===== config.mk =====
export PLATFORM = ihp-sg13g2
export DESIGN_NAME = spi_slave_core
export DESIGN_NICKNAME = d
export VERILOG_FILES = /design/src/rtl/spi_pkg.sv /design/src/rtl/spi_sync_edge.sv /design/src/rtl/spi_slave_core.sv
export SDC_FILE = /design/constraint.sdc
export NUM_CORES = 1
export LEC_CHECK = 0
export CORE_ASPECT_RATIO = 2
export CORE_MARGIN = 22
export CORE_UTILIZATION = 23
export DETAILED_ROUTE_END_ITERATION = 8
export DONT_BUFFER_PORTS = 1
export GPL_TIMING_DRIVEN = 1
export PLACE_DENSITY = 0.48
export SLEW_MARGIN = 20
export SYNTH_ARGS = -nofsm -noshare
export SYNTH_HDL_FRONTEND = slang
export SYNTH_SLANG_ARGS = --single-unit

===== constraint.sdc =====
create_clock -name clk_in -period 2.55 [get_ports clk_in]
set_input_delay 0 -clock clk_in [delete_from_list [all_inputs] [get_ports clk_in]]
set_output_delay 0 -clock clk_in [all_outputs]
set_load 0.01 [all_outputs]

===== src/rtl/spi_pkg.sv =====
// Shared types and constants for the SPI target engine: FSM encodings, frame width,
// default idle fill byte and a bit-order helper.
package spi_pkg;

    localparam int SPI_FRAME_BITS = 8;
    localparam int SPI_CNT_W      = 3;
    localparam logic [SPI_FRAME_BITS-1:0] SPI_IDLE_FILL = 8'hFF;

    typedef enum logic [1:0] {
        ST_IDLE   = 2'd0,
        ST_LOAD   = 2'd1,
        ST_ACTIVE = 2'd2,
        ST_DONE   = 2'd3
    } spi_state_e;

    // Bit at frame position idx (0 = first on the wire) for the selected bit order.
    function automatic logic frame_bit(input logic [SPI_FRAME_BITS-1:0] data,
                                       input logic [SPI_CNT_W-1:0]      idx,
                                       input logic                      lsb_first);
        logic bit_s;
        if (lsb_first) begin
            bit_s = data[idx];
        end else begin
            bit_s = data[3'd7 - idx];
        end
        return bit_s;
    endfunction

endpackage


===== src/rtl/spi_sync_edge.sv =====
// N-stage synchronizer followed by a delay flop; reports the synced level and any
// change of that level (toggle) so the caller can qualify rising/falling edges.
module spi_sync_edge #(
    parameter int   STAGES    = 2,
    parameter logic RESET_VAL = 1'b0
) (
    input  logic clk_in,
    input  logic rstn_in,
    input  logic async_in,
    output logic sync_o,
    output logic toggle_o
);

    logic [STAGES-1:0] sync_q;
    logic              dly_q;

    // Synchronizer chain plus one delay stage for edge detection.
    always_ff @(posedge clk_in or negedge rstn_in) begin
        if (!rstn_in) begin
            sync_q <= {STAGES{RESET_VAL}};
            dly_q  <= RESET_VAL;
        end else begin
            sync_q <= {sync_q[STAGES-2:0], async_in};
            dly_q  <= sync_q[STAGES-1];
        end
    end

    assign sync_o   = sync_q[STAGES-1];
    assign toggle_o = sync_q[STAGES-1] ^ dly_q;

endmodule


===== src/rtl/spi_slave_core.sv =====
// SPI target engine: oversampled SCK/SS/MOSI, 8-bit frames, CPOL/CPHA modes 0-3,
// LSB-first option. Optional rx overrun tracking under `SPI_SLAVE_OVERRUN_EN.
module spi_slave_core
    import spi_pkg::*;
#(
    parameter int                        SYNC_STAGES = 2,
    parameter logic [SPI_FRAME_BITS-1:0] IDLE_FILL   = SPI_IDLE_FILL
) (
    input  logic       clk_in,
    input  logic       rstn_in,
    input  logic       enable_in,
    input  logic       cpol_in,
    input  logic       cpha_in,
    input  logic       lsbfe_in,
    input  logic       sck_in,
    input  logic       ss_in,
    input  logic       serial_in,
    output logic       serial_out,
    output logic       miso_oe_out,
    input  logic [7:0] tx_data_in,
    input  logic       tx_load_in,
    output logic       tx_empty_out,
    output logic [7:0] rx_data_out,
    output logic       rx_valid_out,
`ifdef SPI_SLAVE_OVERRUN_EN
    input  logic       rx_ack_in,
    output logic       overrun_out,
`endif
    output logic       busy_out
);

    spi_state_e           state_q, state_d;
    logic [SPI_CNT_W-1:0] cnt_q, cnt_d;
    logic [7:0]           rx_sh_q, rx_sh_d;
    logic [7:0]           tx_sh_q, tx_sh_d;
    logic [7:0]           tx_buf_q, tx_buf_d;
    logic [7:0]           rx_data_q, rx_data_d;
    logic                 tx_empty_q, tx_empty_d;
    logic                 serial_q, serial_d;
    logic                 oe_q, oe_d;
    logic                 busy_q, busy_d;
    logic                 rx_valid_q, rx_valid_d;

    logic                   sck_s, sck_tgl_s, ss_s, ss_tgl_s, mosi_s;
    logic [SYNC_STAGES-1:0] mosi_sync_q;
    logic                   lead_s, trail_s, sample_s, shift_s, ss_fall_s;
    logic [7:0]             load_byte_s, rx_ins_s;

    spi_sync_edge #(.STAGES(SYNC_STAGES), .RESET_VAL(1'b0)) u_sck_sync (
        .clk_in   (clk_in),
        .rstn_in  (rstn_in),
        .async_in (sck_in),
        .sync_o   (sck_s),
        .toggle_o (sck_tgl_s)
    );

    spi_sync_edge #(.STAGES(SYNC_STAGES), .RESET_VAL(1'b1)) u_ss_sync (
        .clk_in   (clk_in),
        .rstn_in  (rstn_in),
        .async_in (ss_in),
        .sync_o   (ss_s),
        .toggle_o (ss_tgl_s)
    );

    // MOSI needs no edge detect; its last stage lines up with the synced SCK edge.
    always_ff @(posedge clk_in or negedge rstn_in) begin
        if (!rstn_in) begin
            mosi_sync_q <= {SYNC_STAGES{1'b0}};
        end else begin
            mosi_sync_q <= {mosi_sync_q[SYNC_STAGES-2:0], serial_in};
        end
    end

    assign mosi_s    = mosi_sync_q[SYNC_STAGES-1];
    assign lead_s    = sck_tgl_s & (sck_s ^ cpol_in);
    assign trail_s   = sck_tgl_s & ~(sck_s ^ cpol_in);
    assign sample_s  = cpha_in ? trail_s : lead_s;
    assign shift_s   = cpha_in ? lead_s : trail_s;
    assign ss_fall_s = ss_tgl_s & ~ss_s;

    assign load_byte_s = tx_empty_q ? IDLE_FILL : tx_buf_q;
    assign rx_ins_s    = lsbfe_in ? {mosi_s, rx_sh_q[7:1]} : {rx_sh_q[6:0], mosi_s};

    // Next-state logic for the frame FSM, datapath and tx buffer.
    always_comb begin
        state_d    = state_q;
        cnt_d      = cnt_q;
        rx_sh_d    = rx_sh_q;
        tx_sh_d    = tx_sh_q;
        tx_buf_d   = tx_buf_q;
        tx_empty_d = tx_empty_q;
        serial_d   = serial_q;
        rx_data_d  = rx_data_q;
        rx_valid_d = 1'b0;

        if (!enable_in) begin
            state_d = ST_IDLE;
        end else begin
            case (state_q)
                ST_IDLE: begin
                    if (ss_fall_s) begin
                        state_d = ST_LOAD;
                    end else begin
                        state_d = ST_IDLE;
                    end
                end
                ST_LOAD: begin
                    tx_sh_d    = load_byte_s;
                    tx_empty_d = 1'b1;
                    cnt_d      = {SPI_CNT_W{1'b0}};
                    serial_d   = frame_bit(load_byte_s, {SPI_CNT_W{1'b0}}, lsbfe_in);
                    if (ss_s) begin
                        state_d = ST_IDLE;
                    end else begin
                        state_d = ST_ACTIVE;
                    end
                end
                ST_ACTIVE: begin
                    if (ss_s) begin
                        state_d = ST_IDLE;
                    end else if (sample_s) begin
                        rx_sh_d = rx_ins_s;
                        cnt_d   = cnt_q + 3'd1;
                        if (cnt_q == 3'd7) begin
                            rx_data_d  = rx_ins_s;
                            rx_valid_d = 1'b1;
                            state_d    = ST_DONE;
                        end else begin
                            state_d = ST_ACTIVE;
                        end
                    end else if (shift_s && (cpha_in || (cnt_q != 3'd0))) begin
                        // Position == samples taken so far; CPHA=0 ignores the edge before any sample.
                        serial_d = frame_bit(tx_sh_q, cnt_q, lsbfe_in);
                    end else begin
                        state_d = ST_ACTIVE;
                    end
                end
                ST_DONE: begin
                    if (ss_s) begin
                        state_d = ST_IDLE;
                    end else begin
                        state_d = ST_LOAD;
                    end
                end
                default: begin
                    state_d = ST_IDLE;
                end
            endcase
        end

        // A same-cycle load stays pending even while LOAD consumes the old content.
        if (tx_load_in) begin
            tx_buf_d   = tx_data_in;
            tx_empty_d = 1'b0;
        end else begin
            tx_buf_d = tx_buf_q;
        end

        if (state_d == ST_IDLE) begin
            serial_d = 1'b0;
            oe_d     = 1'b0;
            busy_d   = 1'b0;
        end else begin
            oe_d   = 1'b1;
            busy_d = 1'b1;
        end
    end

    // State and datapath registers.
    always_ff @(posedge clk_in or negedge rstn_in) begin
        if (!rstn_in) begin
            state_q    <= ST_IDLE;
            cnt_q      <= {SPI_CNT_W{1'b0}};
            rx_sh_q    <= 8'h00;
            tx_sh_q    <= 8'h00;
            tx_buf_q   <= 8'h00;
            tx_empty_q <= 1'b1;
            serial_q   <= 1'b0;
            oe_q       <= 1'b0;
            busy_q     <= 1'b0;
            rx_data_q  <= 8'h00;
            rx_valid_q <= 1'b0;
        end else begin
            state_q    <= state_d;
            cnt_q      <= cnt_d;
            rx_sh_q    <= rx_sh_d;
            tx_sh_q    <= tx_sh_d;
            tx_buf_q   <= tx_buf_d;
            tx_empty_q <= tx_empty_d;
            serial_q   <= serial_d;
            oe_q       <= oe_d;
            busy_q     <= busy_d;
            rx_data_q  <= rx_data_d;
            rx_valid_q <= rx_valid_d;
        end
    end

`ifdef SPI_SLAVE_OVERRUN_EN
    logic pending_q;
    logic overrun_q;

    // Unacknowledged byte tracking; overrun is sticky until acknowledged.
    always_ff @(posedge clk_in or negedge rstn_in) begin
        if (!rstn_in) begin
            pending_q <= 1'b0;
            overrun_q <= 1'b0;
        end else if (rx_valid_d) begin
            pending_q <= 1'b1;
            overrun_q <= (overrun_q | pending_q) & ~rx_ack_in;
        end else if (rx_ack_in) begin
            pending_q <= 1'b0;
            overrun_q <= 1'b0;
        end else begin
            pending_q <= pending_q;
            overrun_q <= overrun_q;
        end
    end

    assign overrun_out = overrun_q;
`endif

    assign serial_out   = serial_q;
    assign miso_oe_out  = oe_q;
    assign busy_out     = busy_q;
    assign tx_empty_out = tx_empty_q;
    assign rx_data_out  = rx_data_q;
    assign rx_valid_out = rx_valid_q;

endmodule

Word-level counts from Yosys, hierarchy flattened
Cells that the tools add are included.

$add $sub $neg: 2. Equal/unequal tests: 9. Reduce and logical (&&, ||, !) cells: 16. Muxes and demuxes: 37. Magnitude comparators: 2. Bitwise logic cells: 8.

Operator list (count): $mux W1 (23); $mux W8 (2); $mux W2 (5); $reduce_and A5 Y1 (2); $ne A3 B3 Y1 const B (3); $lt A3 B4 Y1 const B (2); $pmux W2 S4 (1); $reduce_and A4 Y1 (2); $reduce_bool A2 Y1 (4); $bmux W1 S3 (2); $mux W3 (2); $pmux W3 S2 (1); $reduce_bool A3 Y1 (2); $eq A2 B2 Y1 const B (2); $logic_not A2 Y1 (2); $ne A2 B2 Y1 const B (2); $reduce_and A2 Y1 (2); $add A3 B1 Y3 const B (1); $and A1 B1 Y1 (3); $eq A3 B3 Y1 const B (1); $sub A3 B3 Y3 const A (1); $xor A1 B1 Y1 (3); $eq A2 B1 Y1 const B (1); $not A1 Y1 (2); 3 further kinds (3).

Input port bits: 18. Output and inout port bits: 13. Bits in registers: 49.

Logic depth before layout (Yosys ltp)
Gate-level depths: netlist of the first run.

Depth in word-level cells: 13. Mapped depth: 6.

By module
A second synthesis of the first run with hierarchy kept.

Cell total of the unflattened synthesis: 199. Area total of the unflattened synthesis: 3984.4 um^2.

By module, submodules not included: spi_slave_core (seq. area each 2106.5 um^2, area an instance 3650.6 um^2, cells each 189, instances 1); spi_sync_edge (u_ss_sync) (seq. area each 147.0 um^2, area an instance 172.4 um^2, cells each 6, instances 1); spi_sync_edge (u_sck_sync) (seq. area each 147.0 um^2, area an instance 161.5 um^2, cells each 4, instances 1).

Least setup slack after synthesis of the first run
OpenSTA, ideal clock, no wires.

Path type: register to register. Start point: register u_sck_sync.sync_q[1]. End point: register rx_data_q[0], in the netlist rx_data_out[0]. Clock period less this slack: 1.053 ns. Stages on the path, launching flop included: 7. Data arrival time: 0.931 ns. Path slack: 1.497 ns. Setup time: 0.122 ns. Data required time: 2.428 ns. Buffers on the path: 1. Path through: dfrbpq_1 nand2b_1 mux2_1 nor3_2 nor2b_2 buf_8 mux2_1.

Longest elaborated chain between the ends: 5. Elaborated cells between the ends (all ways): 7. Those cells by class: 1 x mux; 5 x bitwise; 1 x reduce/logical.

RTL lines: from (decl) (RTL line spi_sync_edge.sv:14) `logic [STAGES-1:0] sync_q;`; from (signal assigned) (RTL line spi_sync_edge.sv:20) `sync_q <= {STAGES{RESET_VAL}};`; from (signal assigned) (RTL line spi_sync_edge.sv:23) `sync_q <= {sync_q[STAGES-2:0], async_in};`; $xor A1 B1 Y1 (RTL line spi_slave_core.sv:75, spi_slave_core.sv:76); $not A1 Y1 (RTL line spi_slave_core.sv:76) `assign trail_s = sck_tgl_s & ~(sck_s ^ cpol_in);`; $and A1 B1 Y1 (RTL line spi_slave_core.sv:76); $mux W1 (*) (RTL line spi_slave_core.sv:77) `assign sample_s = cpha_in ? trail_s : lead_s;`; $reduce_and A5 Y1 (no line) (*); to (signal assigned) (RTL line spi_slave_core.sv:193) `rx_data_q <= rx_data_d;`; to (decl) (RTL line spi_slave_core.sv:37) `logic [7:0] rx_data_q, rx_data_d;`.

Mark *: on every way between the ends. The rest lies on a longest branch, timed or not. A chain may end at the register's enable or synchronous reset.

Final worst setup path of the first run
Start point: register u_sck_sync.sync_q[1]. End point: register rx_data_q[7], in the netlist rx_data_out[7].

Same word-level chain as after synthesis.

==> results of run 1 <==
-- where the power goes --
group	switching, mW	internal [mW]
registers	0.0253	1.09
logic	0.0375	0.0566
clock network	0.199	0.268
total	0.262	1.41
-- cell usage after synthesis --
library cell / number / share of area
nor2b_1: 2 / 0.0045
dfrbpq_1: 49 / 0.60
buf_2: 3 / 0.0068
nor3_1: 11 / 0.025
nor2b_2: 1 / 0.0032
buf_1: 6 / 0.011
a21o_1: 4 / 0.013
inv_1: 12 / 0.016
nand2b_1: 8 / 0.018
o21ai_1: 4 / 0.0091
nand2_1: 3 / 0.0055
a21oi_1: 13 / 0.030
mux2_1: 37 / 0.17
a22oi_1: 2 / 0.0054
and2_1: 2 / 0.0045
nand3_1: 5 / 0.011
nor3_2: 1 / 0.0041
a221oi_1: 1 / 0.0036
buf_8: 1 / 0.0059
mux4_1: 3 / 0.029
nand3b_1: 2 / 0.0064
nor2_1: 6 / 0.011
and4_1: 1 / 0.0036
xor2_1: 1 / 0.0036
-- sequential cells by signal, summed over array words and instances (netlist names), 2 cells and up --
name / count
rx_data_out: 8
rx_sh_q: 8
tx_buf_q: 8
tx_sh_q: 8
cnt_q: 3
mosi_sync_q: 2
state_q: 2
u_sck_sync.sync_q: 2
u_ss_sync.sync_q: 2
-- path summary, 6_finish.rpt --
| path | startpoint | to | slack [ns] | cells after the start |
|---|---|---|---|---|
| setup / recovery | u_sck_sync.sync_q[1] | rx_data_out[7] | 1.17 | 6 |
| hold / removal | lsbfe_in | rx_data_out[3] | 0.07 | 2 |
| setup reg to reg | u_sck_sync.sync_q[1] | rx_data_out[7] | 1.17 | 6 |
| hold reg to reg | mosi_sync_q[0] | mosi_sync_q[1] | 0.19 | 0 |
| max in group asynchronous | rstn_in | u_sck_sync.dly_q | 1.50 | 4 |
| min in group asynchronous | rstn_in | state_q[1] | 0.47 | 2 |
-- layout make-up --
class                           count  area share
Clock inverter                      7     0.00847
Multi-Input combinational cell    107       0.318
Timing Repair Buffer               31      0.0783
Clock buffer                        9      0.0472
Inverter                           12      0.0145
Sequential cell                    49       0.534
-- worst max-delay path: cells and delay by family, from the launching register on --
family	cells	cell delay, ns
buf+inv	1	0.21
flops	1	0.22
mux	2	0.34
simple gates	3	0.48
-- kinds of logic after synthesis --
logic type,Yosys count,share of synthesized area
AO/OA/AOI/OAI,24,0.0605
XOR/XNOR,1,0.00364
AND/OR/NAND/NOR,42,0.0973
multiplexers,40,0.197
flip-flops,49,0.602
buffers and inverters,22,0.0400
-- placed cells by master, fill, tap and decap left out, drive strengths merged --
cell and n:
a21o 4, a22oi 2, nor2b 3, mux2 37, nand3b 2, nand3 5
mux4 3, nand2b 8, nor3 12, inv 19, a21oi 13, o21ai 4
and2 2, buf 26, nor2 6, and4 1, dfrbpq 49, nand2 3
a221oi 1, xor2 1, dlygate4sd3 14
-- routing by layer --
metal   vias to the layer above  track usage  routed length [microns]
Metal5                        -            0                        0
Metal1                      737            -                        -
Metal3                        4       0.0424                     2650
Metal2                      598       0.0862                     4040
Metal4                        0            0                       14
==> results.md, run 1 <==
* Vias in the first global route at 1428
* Worst Max-Slew Pin Slew at 0.348 ns
* Post-CTS setup buffers at 0
* Max-fanout violation count at 0
* CP Max Fanout at 7
* Starting Density at 0.233
* DP Cell Count at 176
* N_taps at 0
* Path type of the worst min-delay path: in2reg
* Final setup TNS at 0 ns
* DRT Pass-1 Iters at 4
* Placed Area at 0.00395 sq mm
* Relative slew slack at 0.861
* TritonCTS clock tree: done
* Yosys warning total at 1
* First-pass GRT wire length at 9.97 mm
* Critical path cell sequence: nand2b_1 -> mux2_1 -> nor3_2 -> nor2b_2 -> buf_1 -> mux2_1
* Hpwl dp at 4.63 mm
* # rows at 49
* Skew final at ~0.0036 ns
* Maximum Capacitance Violations at 0
* DIE WIDTH at around 140 microns
* Cts hold-fix bufs at 14
* Vias/cell at 6.23
* Storage element area at roughly 0.0024 sq mm
* CP max-delay cell: dfrbpq_1
* Endpoints failing setup at 0
* Clock Sinks at 49
* Gate Count Post-Synth at 178
* Total GRT Usage at 0.0305
* Die area at 0.0316 sq mm
* Unique cell type count in the Yosys netlist at 24
* WP data arrival at 1.44 ns
* Final-report max-slew violation count at 0
* Total congestion overflow at 0
* Cell mode on critical path: mux2_1
* Crit-path max cell delay at ~0.22 ns
* H-tree depth at 3
* Power Total at 1.68 mW
* DRT Wirelength at 6.71 mm
* Outcome: finished, final reports clean
* Crit path launch type: flop
* Core area at 0.0172 sq mm
* Wire length per cell at between 30 and 40 microns
* Pwr dens at 373 mW/mm^2
* Setup WS pre-CTS at 1.17 ns
* Share of cells above drive strength 1 at 0.0512
* Die height at approximately 230 microns
* I/O pins at 31
* Clock Path Buffers at 2
* Syn_area_per_cell at around 22 sq um
* Fmax at slightly above 700 MHz
* Nets at 228
* Final Core Density at 0.262
* Hold WS at 0.0675 ns
* Worst-path clk slew at 0.03 ns
* Synth Net Count at 196
* Tmin final at approximately 1.4 ns
* Clock Latency Late Sink at 0.18 ns
* Crit Path Category: reg2reg
* Pin count of the biggest net entering global routing at 50
* Antenna Cells at 0
* Crit. End Element: flop
* Final period utilization at 0.540
* GP Congestion at 0.494
* Register area share after synthesis at 0.602
* Residual DRC count at 0
* Total CTS buffers at 9
* RSZ-0062 raised after global routing: no
* Final instance area at 0.00450 sq mm
* Vias at 1339
* Initial antenna violation count at 0
* Post-Layout Cell Count at 215
* Multi-input gate area at about 0.0014 sq mm
* Worst Slack Setup Final at 1.17 ns
* Hold Fails Final Rpt at 0
* Synthesized area at between 0.003 and 0.004 sq mm
* Layout area overhead at 12.7%
* Max VDD drop at 0.00143 V
* P_leak at 811 nW
* ANT nets after route at 0
* Clock root cell: buf_8
* Fillers at approximately 1200
* Post-cts resize count at 0
* DR iter-0 viols at 44
* Register bit total from synthesis at between 40 and 50
* PortBufs at 0
* CP required at 2.61 ns
Note: power is estimated with default switching activity, not from simulation.
==> run 2: changes to the inputs <==
clock period = 1.44 ns   (was 2.55 ns; I/O delays follow)
==> results.md, run 2 (synthesis gave the netlist of run 1 again) <==
* Residual DRC count at 0 (unchanged)
* CP Max Fanout at 8 (+1)
* Layout area overhead at 12.2%
* Core area at 0.0172 sq mm (unchanged)
* Most common cell after layout, fill and taps aside: dfrbpq_1
* Die area at 0.0316 sq mm (unchanged)
* Crit. End Element: flop
* GP Congestion at 0.493 (-0.18%)
* Worst Max-Slew Pin Slew at 0.374 ns (+0.0253 ns)
* Skew final at 0.00190 ns (-0.00169 ns)
* H-tree depth at 3 (unchanged)
* Path type of the worst min-delay path: in2async
* DR WL Metal3 at 2.71 mm (+2.2%)
* Post-CTS setup buffers at 0 (unchanged)
* Tmin final at 1.25 ns (-0.131 ns)
* Clock root cell: buf_8
* Fillers at 1156 (-1.1%)
* Vias/cell at 6.24 (+0.26%)
* I/O pins at 31 (unchanged)
* CP required at 1.50 ns (-1.11 ns)
* Final setup TNS at 0 ns (unchanged)
* Metal2 wire length at 3.70 mm (-8.5%)
* DRT Pass-1 Iters at 4 (unchanged)
* Clock Sinks at 49 (unchanged)
* WP data arrival at 1.30 ns (-0.14 ns)
* PortBufs at 0 (unchanged)
* N_taps at 0 (unchanged)
* Clock Latency Late Sink at 0.17 ns (about the same)
* Pin count of the biggest net entering global routing at 50 (unchanged)
* RSZ-0062 raised after global routing: no
* DIE WIDTH at 137 microns (unchanged)
* Vias at 1305 (-2.5%)
* Max VDD drop at 0.00403 V (+180%)
* DR iter-0 viols at 52 (+18%)
* Fmax at 803 MHz (+11%)
* Crit Path Category: reg2reg
* Starting Density at 0.233 (unchanged)
* Share of cells above drive strength 1 at 0.0670 (+0.0158)
* Total congestion overflow at 0 (unchanged)
* Final-report max-slew violation count at 0 (unchanged)
* Power Total at 2.96 mW (+77%)
* WL Metal4 at 15 microns (+7.1%)
* P_leak at 814 nW (+0.32%)
* Post-cts resize count at 0 (unchanged)
* Final period utilization at 0.865 (+0.325)
* Hold Fails Final Rpt at 0 (unchanged)
* Max-fanout violation count at 1 (+1)
* DRT Wirelength at 6.42 mm (-4.2%)
* First-pass GRT wire length at 10.2 mm (+2.2%)
* Die height at 230 microns (unchanged)
* Endpoints failing setup at 0 (unchanged)
* Pwr dens at 662 mW/mm^2 (+78%)
* Antenna Cells at 0 (unchanged)
* Total CTS buffers at 9 (unchanged)
* Outcome: finished, violations left
* Failing checks: fanout limit
* Multi-input gate area at 0.00143 sq mm (unchanged)
* Relative slew slack at 0.851 (-0.0101)
* # rows at 49 (unchanged)
* Initial antenna violation count at 0 (unchanged)
* Total GRT Usage at 0.0309 (+0.000353)
* Wire length per cell at 30.7 microns (-1.5%)
* Maximum Capacitance Violations at 0 (unchanged)
* Storage element area at 0.00240 sq mm (unchanged)
* Hpwl dp at 4.59 mm (-0.80%)
* Commonest non-fill, non-tap cells in the layout: dfrbpq_1, mux2_1, inv_1, a21oi_1, dlygate4sd3_1
* Worst-path clk slew at 0.03 ns (about the same)
* ANT nets after route at 0 (unchanged)
* Vias in the first global route at 1432 (+0.28%)
* Clock Path Buffers at 2 (unchanged)
* TritonCTS clock tree: done
* Nets at 222 (-2.6%)
* Cts hold-fix bufs at 12 (-2)
* Crit path launch type: flop
[run 2: changes by cell type in the layout (fill, tap and decap cells not counted), sizes merged]
cell / before / now
buf: 26 / 22
dlygate4sd3: 14 / 12
[run 2: path summary, 6_finish.rpt]
check                                startpoint             endpoint  slack [ns]  cells after the start
setup / recovery           u_sck_sync.sync_q[1]           rx_sh_q[0]        0.19                      6
hold / removal                          rstn_in  u_ss_sync.sync_q[0]        0.05                      1
setup reg to reg           u_sck_sync.sync_q[1]           rx_sh_q[0]        0.19                      6
hold reg to reg             u_ss_sync.sync_q[0]  u_ss_sync.sync_q[1]        0.19                      0
max in group asynchronous               rstn_in           rx_sh_q[7]        1.34                      1
min in group clk_in                   enable_in           state_q[0]        0.06                      3
[run 2: through the flow]
stage	utilization	hold WS (ns)	instances	worst slack, ns	area (sq um)
floorplan	-	0.0322	178	0.387	3990
global placement	0.232	0.0325	179	0.212	3980
detailed placement	0.232	0.0325	179	0.192	3980
CTS	0.258	-0.0607	207	0.176	4430
global route	0.261	0.0256	209	0.0594	4480
finish	0.261	0.0547	209	0.194	4480
[run 2: area by class of cell]
cell class | instances | share of cell area
inverters | 12 | 0.0146
multi-input cells | 107 | 0.319
clock inverters | 7 | 0.00851
repair buffers | 25 | 0.0741
clock buffers | 9 | 0.0474
flip-flops and latches | 49 | 0.536
[run 2: worst max-delay path: stages, from the launching register on]
cell      delay [ns]
dfrbpq_1        0.21
nand2b_1        0.10
mux2_1          0.14
nor3_2          0.10
buf_1           0.14
buf_1           0.23
mux2_1          0.21
[run 2: routing by layer]
metal / vias to the layer above / part of all wire / global-route usage
Metal4: 0 / 0.0023 / 0
Metal3: 6 / 0.42 / 0.0439
Metal1: 722 / - / -
Metal2: 577 / 0.58 / 0.0857
Metal5: - / 0 / 0
[run 2: report_power, final]
group          internal (mW)  total [mW]  switching [mW]
Combinational          0.101       0.166          0.0654
Sequential              1.93        1.97          0.0437
Clock                  0.474       0.825           0.349
==> run 3: changes to the inputs <==
--- a/config.mk
+++ b/config.mk
@@ -9,3 +9,3 @@
 export CORE_MARGIN = 22
-export CORE_UTILIZATION = 23
+export CORE_UTILIZATION = 45
 export DETAILED_ROUTE_END_ITERATION = 8
@@ -13,3 +13,3 @@
 export GPL_TIMING_DRIVEN = 1
-export PLACE_DENSITY = 0.48
+export PLACE_DENSITY = 0.76
 export SLEW_MARGIN = 20
==> constraint.sdc (replaced) <==
create_clock -name clk_in -period 1.1 [get_ports clk_in]
set_input_delay 0.055 -clock clk_in [delete_from_list [all_inputs] [get_ports clk_in]]
set_output_delay 0.055 -clock clk_in [all_outputs]
set_load 0.01 [all_outputs]
==> results.md, run 3 (synthesis gave the netlist of run 1 again) <==
* Outcome: finished, violations left
* Failing checks: fanout limit
* Crit-path max cell delay at 0.19 ns (-0.04 ns)
* Clock root cell: buf_4
* P_leak at 295 nW (-64%)
* FF-to-FF Start: u_sck_sync.dly_q
* H-tree depth at 3 (unchanged)
* Top Family by Delay on Critical Path: simple AND/OR/NAND/NOR gates
* PortBufs at 0 (unchanged)
* Vias in the first global route at 1333 (-6.9%)
* CP required at 1.22 ns (-0.28 ns)
* GP Congestion at 0.490 (-0.73%)
* Crit Path Category: reg2reg
* Vias at 1339 (+2.6%)
* First-pass GRT wire length at 9.04 mm (-11%)
* Core area at 0.00876 sq mm (-49%)
* Layout area overhead at 12.7%
* Critical path cell sequence: nand2b_1 -> mux2_1 -> nor3_2 -> nor2b_2 -> buf_8 -> mux2_1
* Residual DRC count at 0 (unchanged)
* N_taps at 0 (unchanged)
* Die height at 177 microns (-23%)
* Max-fanout violation count at 1 (unchanged)
* TritonCTS clock tree: done
* Worst Hold Launch: enable_in
* RSZ-0062 raised after global routing: yes
* CP Max Fanout at 8 (unchanged)
* Clock Sinks at 49 (unchanged)
* Hpwl dp at 4.32 mm (-6.0%)
* Worst-path clk slew at 0.05 ns (+0.02 ns)
* Final Core Density at 0.513 (+0.252)
* Skew final at 0.00420 ns (+0.00229 ns)
* Pin count of the biggest net entering global routing at 50 (unchanged)
* Most common cell after layout, fill and taps aside: dfrbpq_1
* Initial antenna violation count at 0 (unchanged)
* Relative slew slack at 0.913 (+0.0618)
* Buf/Inv on CP at 1 (-1)
* Setup crit start: u_sck_sync.dly_q
* CP max-delay cell: dfrbpq_2
* I/O pins at 31 (unchanged)
* Vias/cell at 6.23 (-0.26%)
* Crit. End Element: flop
* Final-report max-slew violation count at 0 (unchanged)
* Nets at 228 (+2.7%)
* Worst Max-Slew Pin Slew at 0.219 ns (-0.155 ns)
* Max VDD drop at 0.00492 V (+22%)
* DRT Wirelength at 5.89 mm (-8.3%)
* Total GRT Usage at 0.0445 (+0.0136)
* Total CTS buffers at 9 (unchanged)
* Crit path launch type: flop
* Clock Latency Late Sink at 0.23 ns (+0.06 ns)
* Pwr dens at 780 mW/mm^2 (+18%)
* ANT nets after route at 0 (unchanged)
* DR iter-0 viols at 71 (+37%)
* DIE WIDTH at 111 microns (-19%)
* Hold Fails Final Rpt at 0 (unchanged)
* Final period utilization at 0.954 (+0.0888)
* # rows at 35 (-29%)
* Clock Path Buffers at 2 (unchanged)
* Cell mode on critical path: mux2_1
* Tmin final at 1.05 ns (-0.196 ns)
* Starting Density at 0.455 (+0.223)
* Maximum Capacitance Violations at 0 (unchanged)
* Final setup TNS at 0 ns (unchanged)
* WP data arrival at 1.17 ns (-0.13 ns)
* Die area at 0.0196 sq mm (-38%)
* Endpoints failing setup at 0 (unchanged)
* Share of cells above drive strength 1 at 0.112 (+0.0446)
* Fmax at 953 MHz (+19%)
* Wire length per cell at 27.4 microns (-11%)
* Path type of the worst min-delay path: in2reg
* Commonest non-fill, non-tap cells in the layout: dfrbpq_1, mux2_1, inv_1, a21oi_1, dlygate4sd3_1
* Fillers at 474 (-59%)
* Hold WS at 0.0430 ns (-0.0117 ns)
* Antenna Cells at 0 (unchanged)
* Total congestion overflow at 0 (unchanged)
* DRT Pass-1 Iters at 4 (unchanged)
[run 3: cell types whose count changed in the layout (fill, tap and decap cells not counted), sizes merged]
cell	change
buf	+6
[run 3: what timing repair did]
| action | CTS | global route |
|---|---|---|
| resized for setup | 0 | 6 |
| endpoints found under the hold margin | 61 | 49 |
| hold buffers | 12 | 1 |
| setup buffers | 0 | 1 |
| endpoints found under the setup margin | 0 | 15 |
[run 3: layout make-up]
class	count	area [sq um]	share of cell area
flip-flops and latches	49	2410	0.536
multi-input cells	107	1440	0.319
repair buffers	31	419	0.0932
clock buffers	9	131	0.0291
inverters	12	65.3	0.0145
clock inverters	7	38.1	0.00847
[run 3: power by group]
group	total (mW)	switching (mW)	internal [mW]
clock	0.707	0.387	0.320
combinational	0.223	0.0878	0.135
sequential	2.58	0.0606	2.52
total	3.51	0.535	2.97
[run 3: layer usage]
layer   GRT usage  wire length (microns)  part of all wire
Metal3     0.0506                   2000              0.34
Metal2      0.140                   3830              0.65
Metal5          0                      0                 0
Metal4          0                     60             0.010
[run 3: path summary, 6_finish.rpt]
kind | cells after the start | slack [ns] | end
max in group asynchronous | 1 | 1.02 | rx_data_out[6]
min | 3 | 0.04 | rx_valid_out
max reg2reg | 6 | 0.05 | rx_data_out[2]
max | 6 | 0.05 | rx_data_out[2]
min in group asynchronous | 1 | 0.05 | rx_sh_q[4]
min reg2reg | 0 | 0.20 | u_sck_sync.sync_q[1]
[run 3: worst min-delay path, stage by stage]
cell and delay (ns):
nand2_1 0.05, nor3_2 0.05, nor2b_2 0.09
[run 3: through the flow]
stage                     instances  setup WS [ns]  total power [mW]  instance area (sq um)
after global routing            215        -0.0128              3.63                   4500
after detailed placement        184         0.0320              2.77                   4060
after CTS                       212         0.0124              3.51                   4420
after global placement          184         0.0531              2.76                   4060
final                           215         0.0505              3.51                   4500
after floorplan                 178         0.0473              2.73                   3990
